==> config.mk <==
export PLATFORM = asap7
export DESIGN_NAME = nand_model_check_seq_flat
export DESIGN_NICKNAME = d
export VERILOG_FILES = /design/src/rtl/nand_model_check_seq_pkg.sv /design/src/rtl/nand_model_check_seq_if.sv /design/src/rtl/nand_model_check_seq_gate_settle_timer.sv /design/src/rtl/nand_model_check_seq.sv /design/src/flat_wrapper.sv
export SDC_FILE = /design/constraint.sdc
export NUM_CORES = 1
export LEC_CHECK = 0
export BUFFER_PORTS_ARGS = -buffer_cell BUFx2_ASAP7_75t_R
export CAP_MARGIN = 20
export CORE_MARGIN = 1.2
export CORE_UTILIZATION = 52
export CORNER = BC
export DETAILED_ROUTE_END_ITERATION = 8
export GPL_ROUTABILITY_DRIVEN = 0
export PLACE_DENSITY_LB_ADDON = 0.25
export SLEW_MARGIN = 20
export SYNTH_ARGS = -nofsm -noshare
export SYNTH_HDL_FRONTEND = slang
export SYNTH_SLANG_ARGS = --single-unit
==> constraint.sdc <==
# times in ps, capacitances in fF
create_clock -name clk -period 257 [get_ports clk]
set_input_delay 25.7 -clock clk [delete_from_list [all_inputs] [get_ports clk]]
set_output_delay 25.7 -clock clk [all_outputs]
set_load 10 [all_outputs]
==> src/rtl/nand_model_check_seq_pkg.sv <==
// Shared definitions for the 2-input gate model checker.
// Contents: sequencer state encoding, reference truth tables indexed by
// {a,b} (bit0 = 00 ... bit3 = 11), vector width and a popcount helper.
package gate_chk_pkg;

  localparam int VEC_W = 2;

  localparam logic [3:0] NAND_TT = 4'b0111;
  localparam logic [3:0] AND_TT  = 4'b1000;
  localparam logic [3:0] OR_TT   = 4'b1110;
  localparam logic [3:0] NOR_TT  = 4'b0001;
  localparam logic [3:0] XOR_TT  = 4'b0110;
  localparam logic [3:0] XNOR_TT = 4'b1001;

  typedef enum logic [1:0] {
    IDLE   = 2'd0,
    SETTLE = 2'd1,
    CHECK  = 2'd2,
    DONE   = 2'd3
  } state_e;

  // Number of set bits; callers zero-extend narrower masks to 32 bits.
  function automatic logic [5:0] popcount32(input logic [31:0] v);
    logic [5:0] c;
    c = '0;
    for (int i = 0; i < 32; i++) begin
      c = c + {5'd0, v[i]};
    end
    return c;
  endfunction

endpackage

==> src/rtl/nand_model_check_seq_if.sv <==
// Bundle between the checker and the surrounding test environment.
// slave  : checker side (takes start/abort/dut_y, drives everything else)
// master : environment side (drives start/abort and the model outputs)
interface nand_model_check_seq_if #(
  parameter int NUM_MODELS = 3,
  parameter int CNT_W      = 4
);
  logic                          start;
  logic                          abort;
  logic                          dut_a;
  logic                          dut_b;
  logic [NUM_MODELS-1:0]         dut_y;
  logic                          busy;
  logic                          done;
  logic                          pass;
  logic [CNT_W-1:0]              err_count;
  logic [gate_chk_pkg::VEC_W-1:0] first_fail_vec;
  logic [NUM_MODELS-1:0]         first_fail_mask;

  modport master (
    output start, abort, dut_y,
    input  dut_a, dut_b, busy, done, pass, err_count, first_fail_vec, first_fail_mask
  );

  modport slave (
    input  start, abort, dut_y,
    output dut_a, dut_b, busy, done, pass, err_count, first_fail_vec, first_fail_mask
  );
endinterface

==> src/rtl/nand_model_check_seq_gate_settle_timer.sv <==
// Settle-time down-counter for the gate checker.
// Ports: clk, rst (sync, active high), i_load / i_load_val load the count,
// i_en decrements towards zero, o_zero flags a count of zero.
module gate_settle_timer (
  input  logic       clk,
  input  logic       rst,
  input  logic       i_load,
  input  logic       i_en,
  input  logic [7:0] i_load_val,
  output logic       o_zero
);
  logic [7:0] r_cnt;

  always_ff @(posedge clk) begin
    if (rst) begin
      r_cnt <= '0;
    end else if (i_load) begin
      r_cnt <= i_load_val;
    end else if (i_en && (r_cnt != 8'd0)) begin
      r_cnt <= r_cnt - 8'd1;
    end
  end

  assign o_zero = (r_cnt == 8'd0);
endmodule

==> src/rtl/nand_model_check_seq.sv <==
// Self-checking sequencer for the parallel 2-input gate models.
// Walks {a,b} through 00,01,10,11, holds each for SETTLE_CYCLES, then compares
// every model output against TRUTH_TABLE and accumulates the result.
// Ports: clk, rst (sync, active high), bus (slave modport): start/abort
// control, dut_a/dut_b shared model inputs, dut_y model outputs,
// busy/done/pass status, err_count, first_fail_vec/first_fail_mask.
//
// state  | meaning
// IDLE   | waiting for start; outputs hold the last run's results
// SETTLE | vector driven, waiting for the models to settle
// CHECK  | compare model outputs for the current vector
// DONE   | one-cycle completion, done pulse
module nand_model_check_seq
  import gate_chk_pkg::*;
#(
  parameter logic [3:0] TRUTH_TABLE   = NAND_TT,
  parameter int         SETTLE_CYCLES = 2,
  parameter int         NUM_MODELS    = 3,
  parameter int         CNT_W         = 4
) (
  input logic                   clk,
  input logic                   rst,
  nand_model_check_seq_if.slave bus
);

  localparam logic [7:0] SETTLE_LD = 8'(SETTLE_CYCLES - 1);
  // Wide enough for the counter plus any popcount without wrapping.
  localparam int               SUM_W   = CNT_W + 7;
  localparam logic [SUM_W-1:0] ERR_MAX = SUM_W'({CNT_W{1'b1}});

  state_e                r_state;
  state_e                w_state_nxt;
  logic [VEC_W-1:0]      r_vec;
  logic [CNT_W-1:0]      r_err;
  logic [VEC_W-1:0]      r_ff_vec;
  logic [NUM_MODELS-1:0] r_ff_mask;
  logic                  r_fail_seen;
  logic                  r_pass;

  logic                  w_accept;
  logic                  w_load;
  logic                  w_check;
  logic                  w_tmr_en;
  logic                  w_tmr_zero;
  logic                  w_last_vec;
  logic [NUM_MODELS-1:0] w_mismatch;
  logic [SUM_W-1:0]      w_sum;
  logic [CNT_W-1:0]      w_err_nxt;

  gate_settle_timer u_timer (
    .clk        (clk),
    .rst        (rst),
    .i_load     (w_load),
    .i_en       (w_tmr_en),
    .i_load_val (SETTLE_LD),
    .o_zero     (w_tmr_zero)
  );

  assign w_last_vec = (r_vec == VEC_W'(3));
  assign w_mismatch = bus.dut_y ^ {NUM_MODELS{TRUTH_TABLE[r_vec]}};
  assign w_sum      = SUM_W'(r_err) + SUM_W'(popcount32(32'(w_mismatch)));
  assign w_err_nxt  = (w_sum > ERR_MAX) ? {CNT_W{1'b1}} : w_sum[CNT_W-1:0];

  always_comb begin
    w_state_nxt = r_state;
    w_accept    = 1'b0;
    w_load      = 1'b0;
    w_check     = 1'b0;
    w_tmr_en    = 1'b0;
    case (r_state)
      IDLE: begin
        // abort has priority over a simultaneous start
        if (bus.start && !bus.abort) begin
          w_state_nxt = SETTLE;
          w_accept    = 1'b1;
          w_load      = 1'b1;
        end
      end
      SETTLE: begin
        if (bus.abort) begin
          w_state_nxt = IDLE;
        end else if (w_tmr_zero) begin
          w_state_nxt = CHECK;
        end else begin
          w_tmr_en = 1'b1;
        end
      end
      CHECK: begin
        if (bus.abort) begin
          w_state_nxt = IDLE;
        end else begin
          w_check = 1'b1;
          if (w_last_vec) begin
            w_state_nxt = DONE;
          end else begin
            w_state_nxt = SETTLE;
            w_load      = 1'b1;
          end
        end
      end
      DONE: begin
        w_state_nxt = IDLE;
      end
      default: begin
        w_state_nxt = IDLE;
      end
    endcase
  end

  always_ff @(posedge clk) begin
    if (rst) begin
      r_state     <= IDLE;
      r_vec       <= '0;
      r_err       <= '0;
      r_ff_vec    <= '0;
      r_ff_mask   <= '0;
      r_fail_seen <= 1'b0;
      r_pass      <= 1'b0;
    end else begin
      r_state <= w_state_nxt;
      if (w_accept) begin
        r_vec       <= '0;
        r_err       <= '0;
        r_ff_vec    <= '0;
        r_ff_mask   <= '0;
        r_fail_seen <= 1'b0;
        r_pass      <= 1'b0;
      end
      if (w_check) begin
        r_err <= w_err_nxt;
        if ((w_mismatch != '0) && !r_fail_seen) begin
          r_ff_vec    <= r_vec;
          r_ff_mask   <= w_mismatch;
          r_fail_seen <= 1'b1;
        end
        if (w_last_vec) begin
          r_pass <= (w_err_nxt == '0);
        end else begin
          r_vec <= r_vec + VEC_W'(1);
        end
      end
      if ((r_state == DONE) && bus.abort) begin
        r_pass <= 1'b0;
      end
    end
  end

  // Abort during DONE suppresses the completion pulse in that same cycle.
  assign bus.done            = (r_state == DONE) && !bus.abort;
  assign bus.pass            = r_pass && !((r_state == DONE) && bus.abort);
  assign bus.busy            = (r_state == SETTLE) || (r_state == CHECK);
  assign bus.dut_a           = r_vec[1];
  assign bus.dut_b           = r_vec[0];
  assign bus.err_count       = r_err;
  assign bus.first_fail_vec  = r_ff_vec;
  assign bus.first_fail_mask = r_ff_mask;

endmodule

==> src/flat_wrapper.sv <==
// flat-port wrapper written by rule: the top's interface ports become plain ports
module nand_model_check_seq_flat import gate_chk_pkg::*;
#(
  parameter logic [3:0] TRUTH_TABLE   = NAND_TT,
  parameter int         SETTLE_CYCLES = 2,
  parameter int         NUM_MODELS    = 3,
  parameter int         CNT_W         = 4
)
  (clk, rst, bus_start, bus_abort, bus_dut_y, bus_dut_a, bus_dut_b, bus_busy, bus_done, bus_pass, bus_err_count, bus_first_fail_vec, bus_first_fail_mask);
  nand_model_check_seq_if #(.NUM_MODELS(NUM_MODELS), .CNT_W(CNT_W)) bus_i ();
  input logic clk;
  input logic rst;
  input wire logic [$bits(bus_i.start)-1:0] bus_start;
  input wire logic [$bits(bus_i.abort)-1:0] bus_abort;
  input wire logic [$bits(bus_i.dut_y)-1:0] bus_dut_y;
  output wire logic [$bits(bus_i.dut_a)-1:0] bus_dut_a;
  output wire logic [$bits(bus_i.dut_b)-1:0] bus_dut_b;
  output wire logic [$bits(bus_i.busy)-1:0] bus_busy;
  output wire logic [$bits(bus_i.done)-1:0] bus_done;
  output wire logic [$bits(bus_i.pass)-1:0] bus_pass;
  output wire logic [$bits(bus_i.err_count)-1:0] bus_err_count;
  output wire logic [$bits(bus_i.first_fail_vec)-1:0] bus_first_fail_vec;
  output wire logic [$bits(bus_i.first_fail_mask)-1:0] bus_first_fail_mask;
  assign bus_i.start = bus_start;
  assign bus_i.abort = bus_abort;
  assign bus_i.dut_y = bus_dut_y;
  assign bus_dut_a = bus_i.dut_a;
  assign bus_dut_b = bus_i.dut_b;
  assign bus_busy = bus_i.busy;
  assign bus_done = bus_i.done;
  assign bus_pass = bus_i.pass;
  assign bus_err_count = bus_i.err_count;
  assign bus_first_fail_vec = bus_i.first_fail_vec;
  assign bus_first_fail_mask = bus_i.first_fail_mask;
  nand_model_check_seq #(.TRUTH_TABLE(TRUTH_TABLE), .SETTLE_CYCLES(SETTLE_CYCLES), .NUM_MODELS(NUM_MODELS), .CNT_W(CNT_W)) u_core (.clk(clk), .rst(rst), .bus(bus_i));
endmodule
Yosys cells after proc, flatten, opt, wreduce, memory -nomap -nowiden. Cells that the tools add are included.

Add/sub/neg operators: 5. Mux-type cells: 38. Eq/ne operators: 6. Bitwise gates (word level): 1. $lt $le $gt $ge: 2. Reduce and logical (&&, ||, !) cells: 20.

Operators by type and width (number): two-way mux 2 bit (11); two-way mux 1 bit (18); two-way mux 4 bit (3); > comparator 11 x 4 -> 1 bit, second input constant (1); two-way mux 3 bit (3); zero test 8 bit (1); case mux 2 bit (4 select lines) (1); nonzero test 8 bit (1); subtractor 8 x 1 -> 8 bit, second input constant (1); adder 4 x 6 -> 7 bit (1); adder 6 x 1 -> 6 bit (1); equality test 2 bit, second input constant (3); logical AND 1 bit (6); zero test 4 bit (1); nonzero test 2 bit (2); OR reduction 2 bit (2); zero test 1 bit (3); < comparator 2 x 3 -> 1 bit, second input constant (1); != test 3 bit, second input constant (1); nonzero test 3 bit (1); XOR 3 bit (1); adder 1 x 1 -> 2 bit (1); adder 2 x 1 -> 2 bit, second input constant (1); binary-select mux 1 bit (select 2 bit) (1); other kinds (6) (6).

Register bits after elaboration: 23. Word-level logic and storage cells: 81. Input port bits: 7. Output and inout bits: 14.

Depth between registers and ports, before layout. Gate-level depths: netlist of the first run.

Depth in word-level cells: 11. Gate-level depth with buffers: 9. Mapped depth without buffers: 8.

Modules after synthesis. From an unflattened synthesis of the first run, not the netlist that was laid out.

Cell total of the unflattened synthesis: 188. Area total of the unflattened synthesis: 23.415 um^2.

By module, submodules not included: nand_model_check_seq (area each 15.280 um^2, cells each 124, instances 1, sequential area each 4.374 um^2); gate_settle_timer (area each 8.136 um^2, cells each 64, instances 1, sequential area each 2.333 um^2).

Least setup slack after synthesis of the first run. No wires, ideal clock.

Path kind: reg-to-reg. From: register u_core.r_vec[1]. To: register u_core.r_pass. Arrival time: 243.6 ps. Cell stages (with the launch flop): 10. Slack: -1.6 ps. Clock period less this slack: 258.6 ps. Path buffers: 1. Cell sequence: DFFHQNx1 > BUFx4f > OR3x1 > AND3x1 > OR3x1 > FAx1 > NOR2x1 > AND4x1 > AND4x1 > OR3x1.

Longest elaborated chain between the ends: 11. Elaborated cells on any way between the ends: 12. Those cells by class: add/sub (3); order compare (1); eq/ne (1); mux (5); bitwise (1); reduce/logical (1).

Ends and longest elaborated chain: from (decl) (line nand_model_check_seq.sv:33) `logic [VEC_W-1:0] r_vec;`; from (signal assigned) (line nand_model_check_seq.sv:139) `r_vec <= r_vec + VEC_W'(1);`; binary-select mux 1 bit (select 2 bit) (line nand_model_check_seq.sv:60) `assign w_mismatch = bus.dut_y ^ {NUM_MODELS{TRUTH_TABLE[r_vec]}};`; two-way mux 1 bit (not written as such) (line nand_model_check_seq.sv:60); XOR 3 bit (line nand_model_check_seq.sv:60); adder 1 x 1 -> 2 bit (line nand_model_check_seq_pkg.sv:27) `c = c + {5'd0, v[i]};`; adder 6 x 1 -> 6 bit (line nand_model_check_seq_pkg.sv:27); adder 4 x 6 -> 7 bit (line nand_model_check_seq.sv:61) `assign w_sum = SUM_W'(r_err) + SUM_W'(popcount32(32'(w_mismatch)));`; > comparator 11 x 4 -> 1 bit (line nand_model_check_seq.sv:62) `assign w_err_nxt = (w_sum > ERR_MAX) ? {CNT_W{1'b1}} : w_sum[CNT_W-1:0];`; two-way mux 4 bit (line nand_model_check_seq.sv:62); zero test 4 bit (line nand_model_check_seq.sv:137) `r_pass <= (w_err_nxt == '0);`; two-way mux 1 bit (*) (line nand_model_check_seq.sv:136) `if (w_last_vec) begin`; two-way mux 1 bit (*) (line nand_model_check_seq.sv:129) `if (w_check) begin`; to (signal assigned) (line nand_model_check_seq.sv:137); to (decl) (line nand_model_check_seq.sv:38) `logic r_pass;`.

Mark *: on every way between the ends. The rest lies on a longest branch, timed or not. The select of a mux whose other input is x is not followed. A chain may end at the register's enable or synchronous reset.

Worst setup path in the final report of the first run.
From: register u_core.r_vec[0]. To: register u_core.r_pass.

Same word-level chain as after synthesis.

==> flow_metrics.tcl, run 1 <==
set metrics [dict create \
    ios 21 \
    worstMarginPinSlew_ps 76.70 \
    synth_seq_cells 23 \
    start_util 0.5606 \
    crit_path_end_kind "flip-flop" \
    use_m4 0.02847 \
    critPathLaunchType "flip-flop" \
    finalMaxSlewViolations 0 \
    wl_per_cell_um 1.667 \
    setup_slack_ps 7.998 \
    worstPathArrival_ps 278 \
    synth_nets 185 \
    vias 1678 \
    drc 0 \
    worstSkewPairLatency_ps 36 \
    crit_path_max_fanout 6 \
    maxCapViolations 0 \
    mostFrequentLayoutCell "BUFx2" \
    max_stage_delay_ps 55 \
    grt_overflow 0 \
    grt.total_usage 0.06438 \
    worstPathRequired_ps 286 \
    p_leak_nw 17.22 \
    synth_cell_types 36 \
    fin_crit_sh 0.9689 \
    synth_top_area_cell "DFFHQNx1" \
    rsz0062_at_grt "false" \
    synthTopCellsByArea "DFFHQNx1, OA21x2, AND3x1, OA211x2, OA31x2" \
    hold_class "in2reg" \
    ant_nets 0 \
    fin_skew_ps 3.543 \
    synth_area_um2 22.75 \
    async_flop_share 0 \
    gr-usage-m2 0.1507 \
    status "finished clean" \
    cts_buffer_depth 2 \
    setup_viol 0 \
    root_buffer "BUFx2" \
    n_fill_cell 241 \
    antenna_cells_inserted 0 \
    drt_iter0_markers 27 \
    finalHoldViolCount 0 \
    slowest_stage "DFFHQNx2" \
    m3_usage 0.1246 \
    core_area_um2 40.58 \
    die_w_um 9.013 \
    dp_hpwl_um 316.3 \
    mostFrequentLayoutCells "BUFx2, INVx1, DFFHQNx1" \
    syn_area_per_cell_um2 0.1285 \
    avgViaCountPerCell 6.739 \
    cts_tree "done" \
    drive_above_1_share 0.4631 \
    cts_buffers 3 \
    synth.top_cell.area_share 0.2949 \
    ys.flop_type "DFFHQNx1" \
    clkTransAtPathRegs_ps 30 \
    htree_levels 1 \
    pre_cts_slack_ps -4.539 \
    io_buffers 20 \
    p_per_area_mw_per_mm2 9825 \
    crit_type "reg2reg" \
    clock.fmax_mhz 4016 \
    clock-sinks 23 \
    grt_pass1_wl_um 681 \
    die_h_um 9.013 \
    min_period_ps 249.0 \
    cp_common_cell "OR3x1" \
    grt_max_degree 16 \
    nets 212 \
    crit_path_cell_trace "OR3x1 -> AND3x1 -> OR3x1 -> FAx1 -> NOR2x1 -> AND4x1 -> AND4x1 -> OR3x1" \
    final_cells 249 \
    first_pass_iters 4 \
    place_inst 242 \
    syn2layout_area_growth_pct 13.46 \
    first_global_vias 1588 \
    ys_warn_count 1 \
    synth_seq_area_share 0.2949 \
    totalWireLength_um 415 \
    maxSlewHeadroom 0.7603 \
    synthesis.instances 177 \
    top_usage_layer "M2" \
    die_area_um2 81.23 \
    irDropWorstVdd_mv 3.837 \
    rows 23 \
]
-- critical path, delay by kind of cell (launching register included) --
kind | cells | cell delay, ps
flops | 1 | 55
simple gates | 7 | 139
fa+ha+maj | 1 | 47
-- cell usage after synthesis, drive strengths merged, types with 3 or more instances --
cell and number:
AND2 5, AND3 19, AND4 10, AND5 3
AO21 4, AOI21 3, BUF 11, DFFHQN 23
INV 24, NAND2 5, NOR2 5, OA21 17
OA211 12, OA31 6, OR3 9, XNOR2 4
-- area by class of cell --
cell class / count / area (µm²) / share of cell area
clock buffer: 4 / 0.2916 / 0.01130
inverter: 24 / 1.079 / 0.04181
multi-input combinational: 119 / 13.78 / 0.5339
sequential: 23 / 6.736 / 0.2610
tap: 46 / 1.341 / 0.05198
timing repair buffer: 33 / 2.581 / 0.1000
-- sequential cells by signal (all words and copies together) (netlist names) --
name and count:
u_core.r_state 2, u_core.bus.first_fail_vec 2, u_core.bus.first_fail_mask 3, u_core.r_pass 1
u_core.r_fail_seen 1, u_core.r_vec 2, u_core.bus.err_count 4, u_core.u_timer.r_cnt 8
-- cell families after synthesis --
logic type               after synthesis  share of synthesized area
AO/OA/AOI/OAI                         48                     0.2628
XOR/XNOR                               6                    0.04231
adder cells (fa/ha/maj)                2                    0.01474
buffers and inverters                 35                    0.09936
flip-flops                            23                     0.2949
AND/OR/NAND/NOR                       63                     0.2859
-- power breakdown --
group          total, mW  internal [mW]  switching (mW)
Sequential         0.140          0.136         0.00349
Clock             0.0627         0.0209          0.0418
Combinational     0.0510         0.0223          0.0287
-- per-layer routing --
layer,up-vias,wire [µm]
M7,-,0
M6,0,0
M5,0,7
M4,9,34
M3,78,199
M2,907,173
M1,684,-
-- per-stage QoR --
| step | instance area, µm² | setup TNS (ps) | util | hold slack, ps | power, mW |
|---|---|---|---|---|---|
| after global placement | 25.24 | 0 | 0.6220 | 38.79 | 0.1949 |
| after global routing | 25.81 | 0 | 0.6360 | 10.48 | 0.2598 |
| after detailed placement | 25.24 | -4.539 | 0.6220 | 38.93 | 0.1958 |
| after CTS | 25.81 | 0 | 0.6360 | 9.676 | 0.2539 |
| final | 25.81 | 0 | 0.6360 | 9.392 | 0.2535 |
| after floorplan | 22.74 | -1.601 | - | 20.96 | 0.1899 |
-- final timing paths --
path	startpoint	to	slack (ps)	depth (start not counted)
max	u_core.r_vec[0]	u_core.r_pass	8	8
min	rst	u_core.u_timer.r_cnt[0]	9	3
max reg2reg	u_core.r_vec[0]	u_core.r_pass	8	8
min reg2reg	u_core.u_timer.r_cnt[7]	u_core.u_timer.r_cnt[7]	44	2
-- what timing repair did --
action                                  in CTS  in global routing
endpoints found under the setup margin       1                  1
hold buffers                                 1                  0
gates resized for setup                      2                  0
endpoints found under the hold margin        2                  0
pin swaps                                    2                  5
setup buffers                                2                  0
No activity file was read; power rests on OpenSTA's default activity.
==> run 2: changes to the inputs <==
--- a/config.mk
+++ b/config.mk
@@ -5,12 +5,12 @@
 export SDC_FILE = /design/constraint.sdc
 export NUM_CORES = 1
 export LEC_CHECK = 0
-export BUFFER_PORTS_ARGS = -buffer_cell BUFx2_ASAP7_75t_R
 export CAP_MARGIN = 20
 export CORE_MARGIN = 1.2
-export CORE_UTILIZATION = 52
+export CORE_UTILIZATION = 56
 export CORNER = BC
 export DETAILED_ROUTE_END_ITERATION = 8
+export DONT_BUFFER_PORTS = 1
 export GPL_ROUTABILITY_DRIVEN = 0
 export PLACE_DENSITY_LB_ADDON = 0.25
 export SLEW_MARGIN = 20
==> run 2 against run 1 <==
  * Fmax down 0.57%
  * Clock skew shrank 0.86 ps
  * Wire length is 1.4% lower
  * Register-to-register slack about the same
  * Largest cell class unchanged
  * Sequential power about the same
  * Total power decreased by 2.4%
==> flow_metrics.tcl, run 2 (synthesized netlist as in run 1, its figures left out) <==
set metrics [dict create \
    p_per_area_mw_per_mm2 10070 \
    cts_tree "done" \
    n_fill_cell 220 \
    clkTransAtPathRegs_ps 28 \
    clock-sinks 23 \
    wl_per_cell_um 1.763 \
    syn2layout_area_growth_pct 8.076 \
    reg2reg_to "u_core.r_pass" \
    grt.total_usage 0.06631 \
    drc 0 \
    worstMarginPinSlew_ps 79.36 \
    grt_max_degree 16 \
    root_buffer "BUFx2" \
    fin_skew_ps 2.679 \
    min_from "rst" \
    start_util 0.5797 \
    status "finished clean" \
    vias 1634 \
    timing.rr.start "u_core.r_vec[0]" \
    r2r.worst_path.cells 9 \
    first_pass_iters 2 \
    rows 23 \
    drive_above_1_share 0.4086 \
    cp-startpoint "u_core.r_vec[0]" \
    worstPathRequired_ps 287 \
    first_global_vias 1556 \
    hold_class "in2reg" \
    fin_crit_sh 0.9744 \
    cts_buffers 3 \
    final_cells 232 \
    p_leak_nw 16.14 \
    clock.fmax_mhz 3993 \
    die_h_um 8.773 \
    avgViaCountPerCell 7.043 \
    drt_iter0_markers 29 \
    crit_path_end_kind "flip-flop" \
    place_inst 221 \
    mostFrequentLayoutCells "INVx1, DFFHQNx1, AND3x1" \
    irDropWorstVdd_mv 3.236 \
    die_area_um2 76.97 \
    rrSetupSlack_ps 7 \
    top_register "u_core.u_timer.r_cnt" \
    core_area_um2 39.23 \
    cts_buffer_depth 2 \
    io_buffers 0 \
    dp_hpwl_um 314.6 \
    nets 195 \
    maxCapViolations 0 \
    min_period_ps 250.4 \
    grt_pass1_wl_um 675 \
    ios 21 \
    antenna_cells_inserted 0 \
    grt_overflow 0 \
    crit_type "reg2reg" \
    crit_path_end "u_core.r_pass" \
    worstSkewPairLatency_ps 35 \
    setup_viol 0 \
    htree_levels 1 \
    finalHoldViolCount 0 \
    largest_reg_flops 8 \
    crit_path_max_fanout 5 \
    p_total_mw 0.2476 \
    critPathLaunchType "flip-flop" \
    die_w_um 8.773 \
    totalWireLength_um 409 \
    worstPathArrival_ps 281 \
    ant_nets 0 \
    maxSlewHeadroom 0.7520 \
    finalMaxSlewViolations 0 \
]
-- run 2: cell types whose count changed in the layout (fill, tap and decap cells not counted), sizes merged --
cell  before  now
BUF       37   20
-- run 2: through the flow --
step | hold slack (ps) | utilization | area [µm²] | setup TNS, ps | worst slack, ps
after floorplan | 20.96 | - | 22.74 | -1.601 | -1.601
after global placement | 21.67 | 0.6039 | 23.69 | 0 | 2.382
after detailed placement | 22.18 | 0.6039 | 23.69 | -5.304 | -5.304
after CTS | 7.721 | 0.6210 | 24.36 | 0 | 2.909
after global routing | 6.257 | 0.6265 | 24.58 | -1.414 | -1.414
final | 7.675 | 0.6265 | 24.58 | 0 | 6.578
-- run 2: layer usage --
layer	share of wire	GRT usage	vias up	routed length, µm
M5	0.042	0.01834	0	17
M7	0	0	-	0
M2	0.35	0.1291	863	142
M4	0.078	0.02026	18	32
M1	-	-	650	-
M6	0	0	0	0
M3	0.53	0.1506	103	216
-- run 2: worst min path at each step --
stage / endpoint / slack (ps) / cells past startpoint
6_report: u_core.u_timer.r_cnt[0] / 8 / 3
3_3_place_gp: u_core.u_timer.r_cnt[0] / 22 / 1
4_1_cts: u_core.u_timer.r_cnt[0] / 8 / 3
2_1_floorplan: u_core.u_timer.r_cnt[0] / 21 / 1
3_5_place_dp: u_core.u_timer.r_cnt[0] / 22 / 1
5_1_grt: u_core.u_timer.r_cnt[0] / 6 / 3
-- run 2: repair_timing --
item	4_1_cts	5_1_grt
setup endpoints to repair	1	1
hold buffers	4	0
hold endpoints to repair	3	0
pin swaps	1	1
setup buffers	1	2
gates resized for setup	0	2
cloned	0	0
-- run 2: final cells by class --
type,instances,area [µm²],area share
timing repair buffer,16,1.371,0.05575
sequential,23,6.721,0.2734
tap,46,1.341,0.05457
inverter,24,1.079,0.04389
multi-input combinational,119,13.78,0.5605
clock buffer,4,0.2916,0.01186
-- run 2: power by group --
part / total, mW / switching, mW / internal (mW)
Combinational: 0.0460 / 0.0249 / 0.0211
Sequential: 0.140 / 0.00352 / 0.136
Clock: 0.0616 / 0.0407 / 0.0209
-- run 2: worst max-delay path, cell delays in order, from the launching register on --
cell and delay [ps]:
DFFHQNx2 54, BUFx4f 21, OAI21x1 11, AND3x1 21, OR3x1 16, FAx1 46
NOR2x1 16, AND4x1 23, AND4x1 23, OR3x1 13
==> run 3: changes to the inputs <==
--- a/config.mk
+++ b/config.mk
@@ -12,6 +12,7 @@
 export DETAILED_ROUTE_END_ITERATION = 8
 export DONT_BUFFER_PORTS = 1
 export GPL_ROUTABILITY_DRIVEN = 0
+export MAX_ROUTING_LAYER = M5
 export PLACE_DENSITY_LB_ADDON = 0.25
 export SLEW_MARGIN = 20
 export SYNTH_ARGS = -nofsm -noshare
==> constraint.sdc (replaced) <==
# times in ps, capacitances in fF
create_clock -name clk -period 257 [get_ports clk]
set_input_delay 25.7 -clock clk [delete_from_list [all_inputs] [get_ports clk]]
set_output_delay 25.7 -clock clk [all_outputs]
set_load 5 [all_outputs]
==> run 3 against run 2 <==
  * Sequential power is essentially flat
  * Sequential share of layout area shrank 0.45 points
  * Fmax about the same
  * Critical path depth stayed put
  * Critical path type unchanged
==> flow_metrics.tcl, run 3 (synthesized netlist as in run 1, its figures left out) <==
set metrics [dict create \
    crit_type "reg2reg" \
    worstPathArrival_ps 279 \
    ant_nets 0 \
    p_total_mw 0.2496 \
    worstSkewPairLatency_ps 36 \
    drt_iter0_markers 16 \
    grt.total_usage 0.08760 \
    fin_skew_ps 2.543 \
    m4_length_um 27 \
    finalHoldViolCount 0 \
    io_buffers 0 \
    totalWireLength_um 418 \
    rrSetupSlack_ps 7 \
    p_int_mw 0.1795 \
    htree_levels 1 \
    wl_per_cell_um 1.764 \
    p_clk_frac 0.253 \
    crit_path_max_fanout 5 \
    power_frac_comb 0.186 \
    timing.rr.start "u_core.r_vec[1]" \
    grt_max_degree 16 \
    clock.fmax_mhz 3995 \
    swShare 0.2807 \
    pre_cts_slack_ps -6.885 \
    setup_viol 0 \
    p_leak_nw 16.74 \
    nets 200 \
    rows 23 \
    largest_reg_flops 8 \
    rsz0062_at_grt "true" \
    top_register "u_core.u_timer.r_cnt" \
    core_area_um2 39.23 \
    maxCapViolations 0 \
    syn2layout_area_growth_pct 9.871 \
    critPathLaunchType "flip-flop" \
    worstMarginPinSlew_ps 75.92 \
    cp-startpoint "u_core.r_vec[1]" \
    die_w_um 8.773 \
    dr_wl_m3_um 230 \
    avgViaCountPerCell 7.013 \
    crit_path_end "u_core.r_pass" \
    worst_hold_slack_ps 7.410 \
    p_per_area_mw_per_mm2 9988 \
    die_h_um 8.773 \
    mostFrequentLayoutCells "INVx1, DFFHQNx1, AND3x1" \
    p_seq_frac 0.561 \
    die_area_um2 76.97 \
    wl_m2_um 146 \
    drive_above_1_share 0.4241 \
    finalMaxSlewViolations 0 \
    fin_crit_sh 0.9739 \
    first_pass_iters 2 \
    clock-sinks 23 \
    irDropWorstVdd_mv 3.315 \
    status "finished clean" \
    first_global_vias 1578 \
    antenna_cells_inserted 0 \
    crit_path_end_kind "flip-flop" \
    cts_tree "done" \
    r2r.worst_path.cells 9 \
    reg2reg_to "u_core.r_pass" \
    grt_pass1_wl_um 683 \
    grt_overflow 0 \
    worstPathRequired_ps 286 \
    start_util 0.5797 \
    min_period_ps 250.3 \
    cts_buffer_depth 2 \
    maxSlewHeadroom 0.7628 \
    clkTransAtPathRegs_ps 29 \
    ios 21 \
    cts_buffers 3 \
    hold_class "in2reg" \
    drc 0 \
    setup_slack_ps 6.701 \
    vias 1662 \
    root_buffer "BUFx2" \
    p_switching_mw 0.07006 \
    dp_hpwl_um 308.8 \
]
[run 3: timing repair]
item / in CTS / in global routing
hold endpoints to repair: 3 / 0
resized for setup: 1 / 0
setup endpoints to repair: 1 / 1
setup buffers: 5 / 2
pin swaps: 1 / 7
hold buffers: 4 / 0
[run 3: cell type report]
class / instances / area [µm²]
Multi-Input combinational cell: 119 / 13.78
Timing Repair Buffer: 21 / 1.779
Inverter: 24 / 1.079
Clock buffer: 4 / 0.2916
Tap cell: 46 / 1.341
Sequential cell: 23 / 6.721
Fill cell: 215 / 14.24
[run 3: worst min path at each step]
stage / startpoint / endpoint / slack [ps] / cells after the start
after floorplan: rst / u_core.u_timer.r_cnt[0] / 21 / 1
after global placement: rst / u_core.u_timer.r_cnt[0] / 22 / 1
after detailed placement: rst / u_core.u_timer.r_cnt[0] / 22 / 1
after CTS: rst / u_core.r_state[0] / 7 / 3
after global routing: rst / u_core.r_state[0] / 7 / 3
final: rst / u_core.r_state[0] / 7 / 3
[run 3: critical path: stages (launching register included)]
cell and delay, ps:
DFFHQNx1 52, BUFx3 19, OAI21x1 8, AND3x1 16, OR3x1 24, FAx1 54
NOR2x1 16, AND4x1 23, AND4x1 20, OR3x1 11
[run 3: power groups by stage]
stage | clock, mW | combinational, mW | sequential (mW)
3_3_place_gp | 0 | 0.0414 | 0.145
5_1_grt | 0.0669 | 0.0483 | 0.140
4_1_cts | 0.0633 | 0.0450 | 0.140
6_report | 0.0632 | 0.0464 | 0.140
2_1_floorplan | 0 | 0.0450 | 0.143
3_5_place_dp | 0 | 0.0420 | 0.145
[run 3: metal layers]
layer | GRT usage | part of all wire
M4 | 0.02026 | 0.065
M7 | - | 0
M3 | 0.1564 | 0.55
M6 | - | 0
M2 | 0.1259 | 0.35
M5 | 0.01946 | 0.031
[run 3: through the flow]
| stage | TNS [ps] | std cells | area (µm²) | util |
|---|---|---|---|---|
| finish | 0 | 237 | 24.99 | 0.6369 |
| detailed placement | -6.885 | 222 | 23.78 | 0.6061 |
| CTS | 0 | 235 | 24.82 | 0.6325 |
| global placement | -1.205 | 222 | 23.78 | 0.6061 |
| global route | -1.885 | 237 | 24.99 | 0.6369 |
| floorplan | -1.550 | 177 | 22.74 | - |
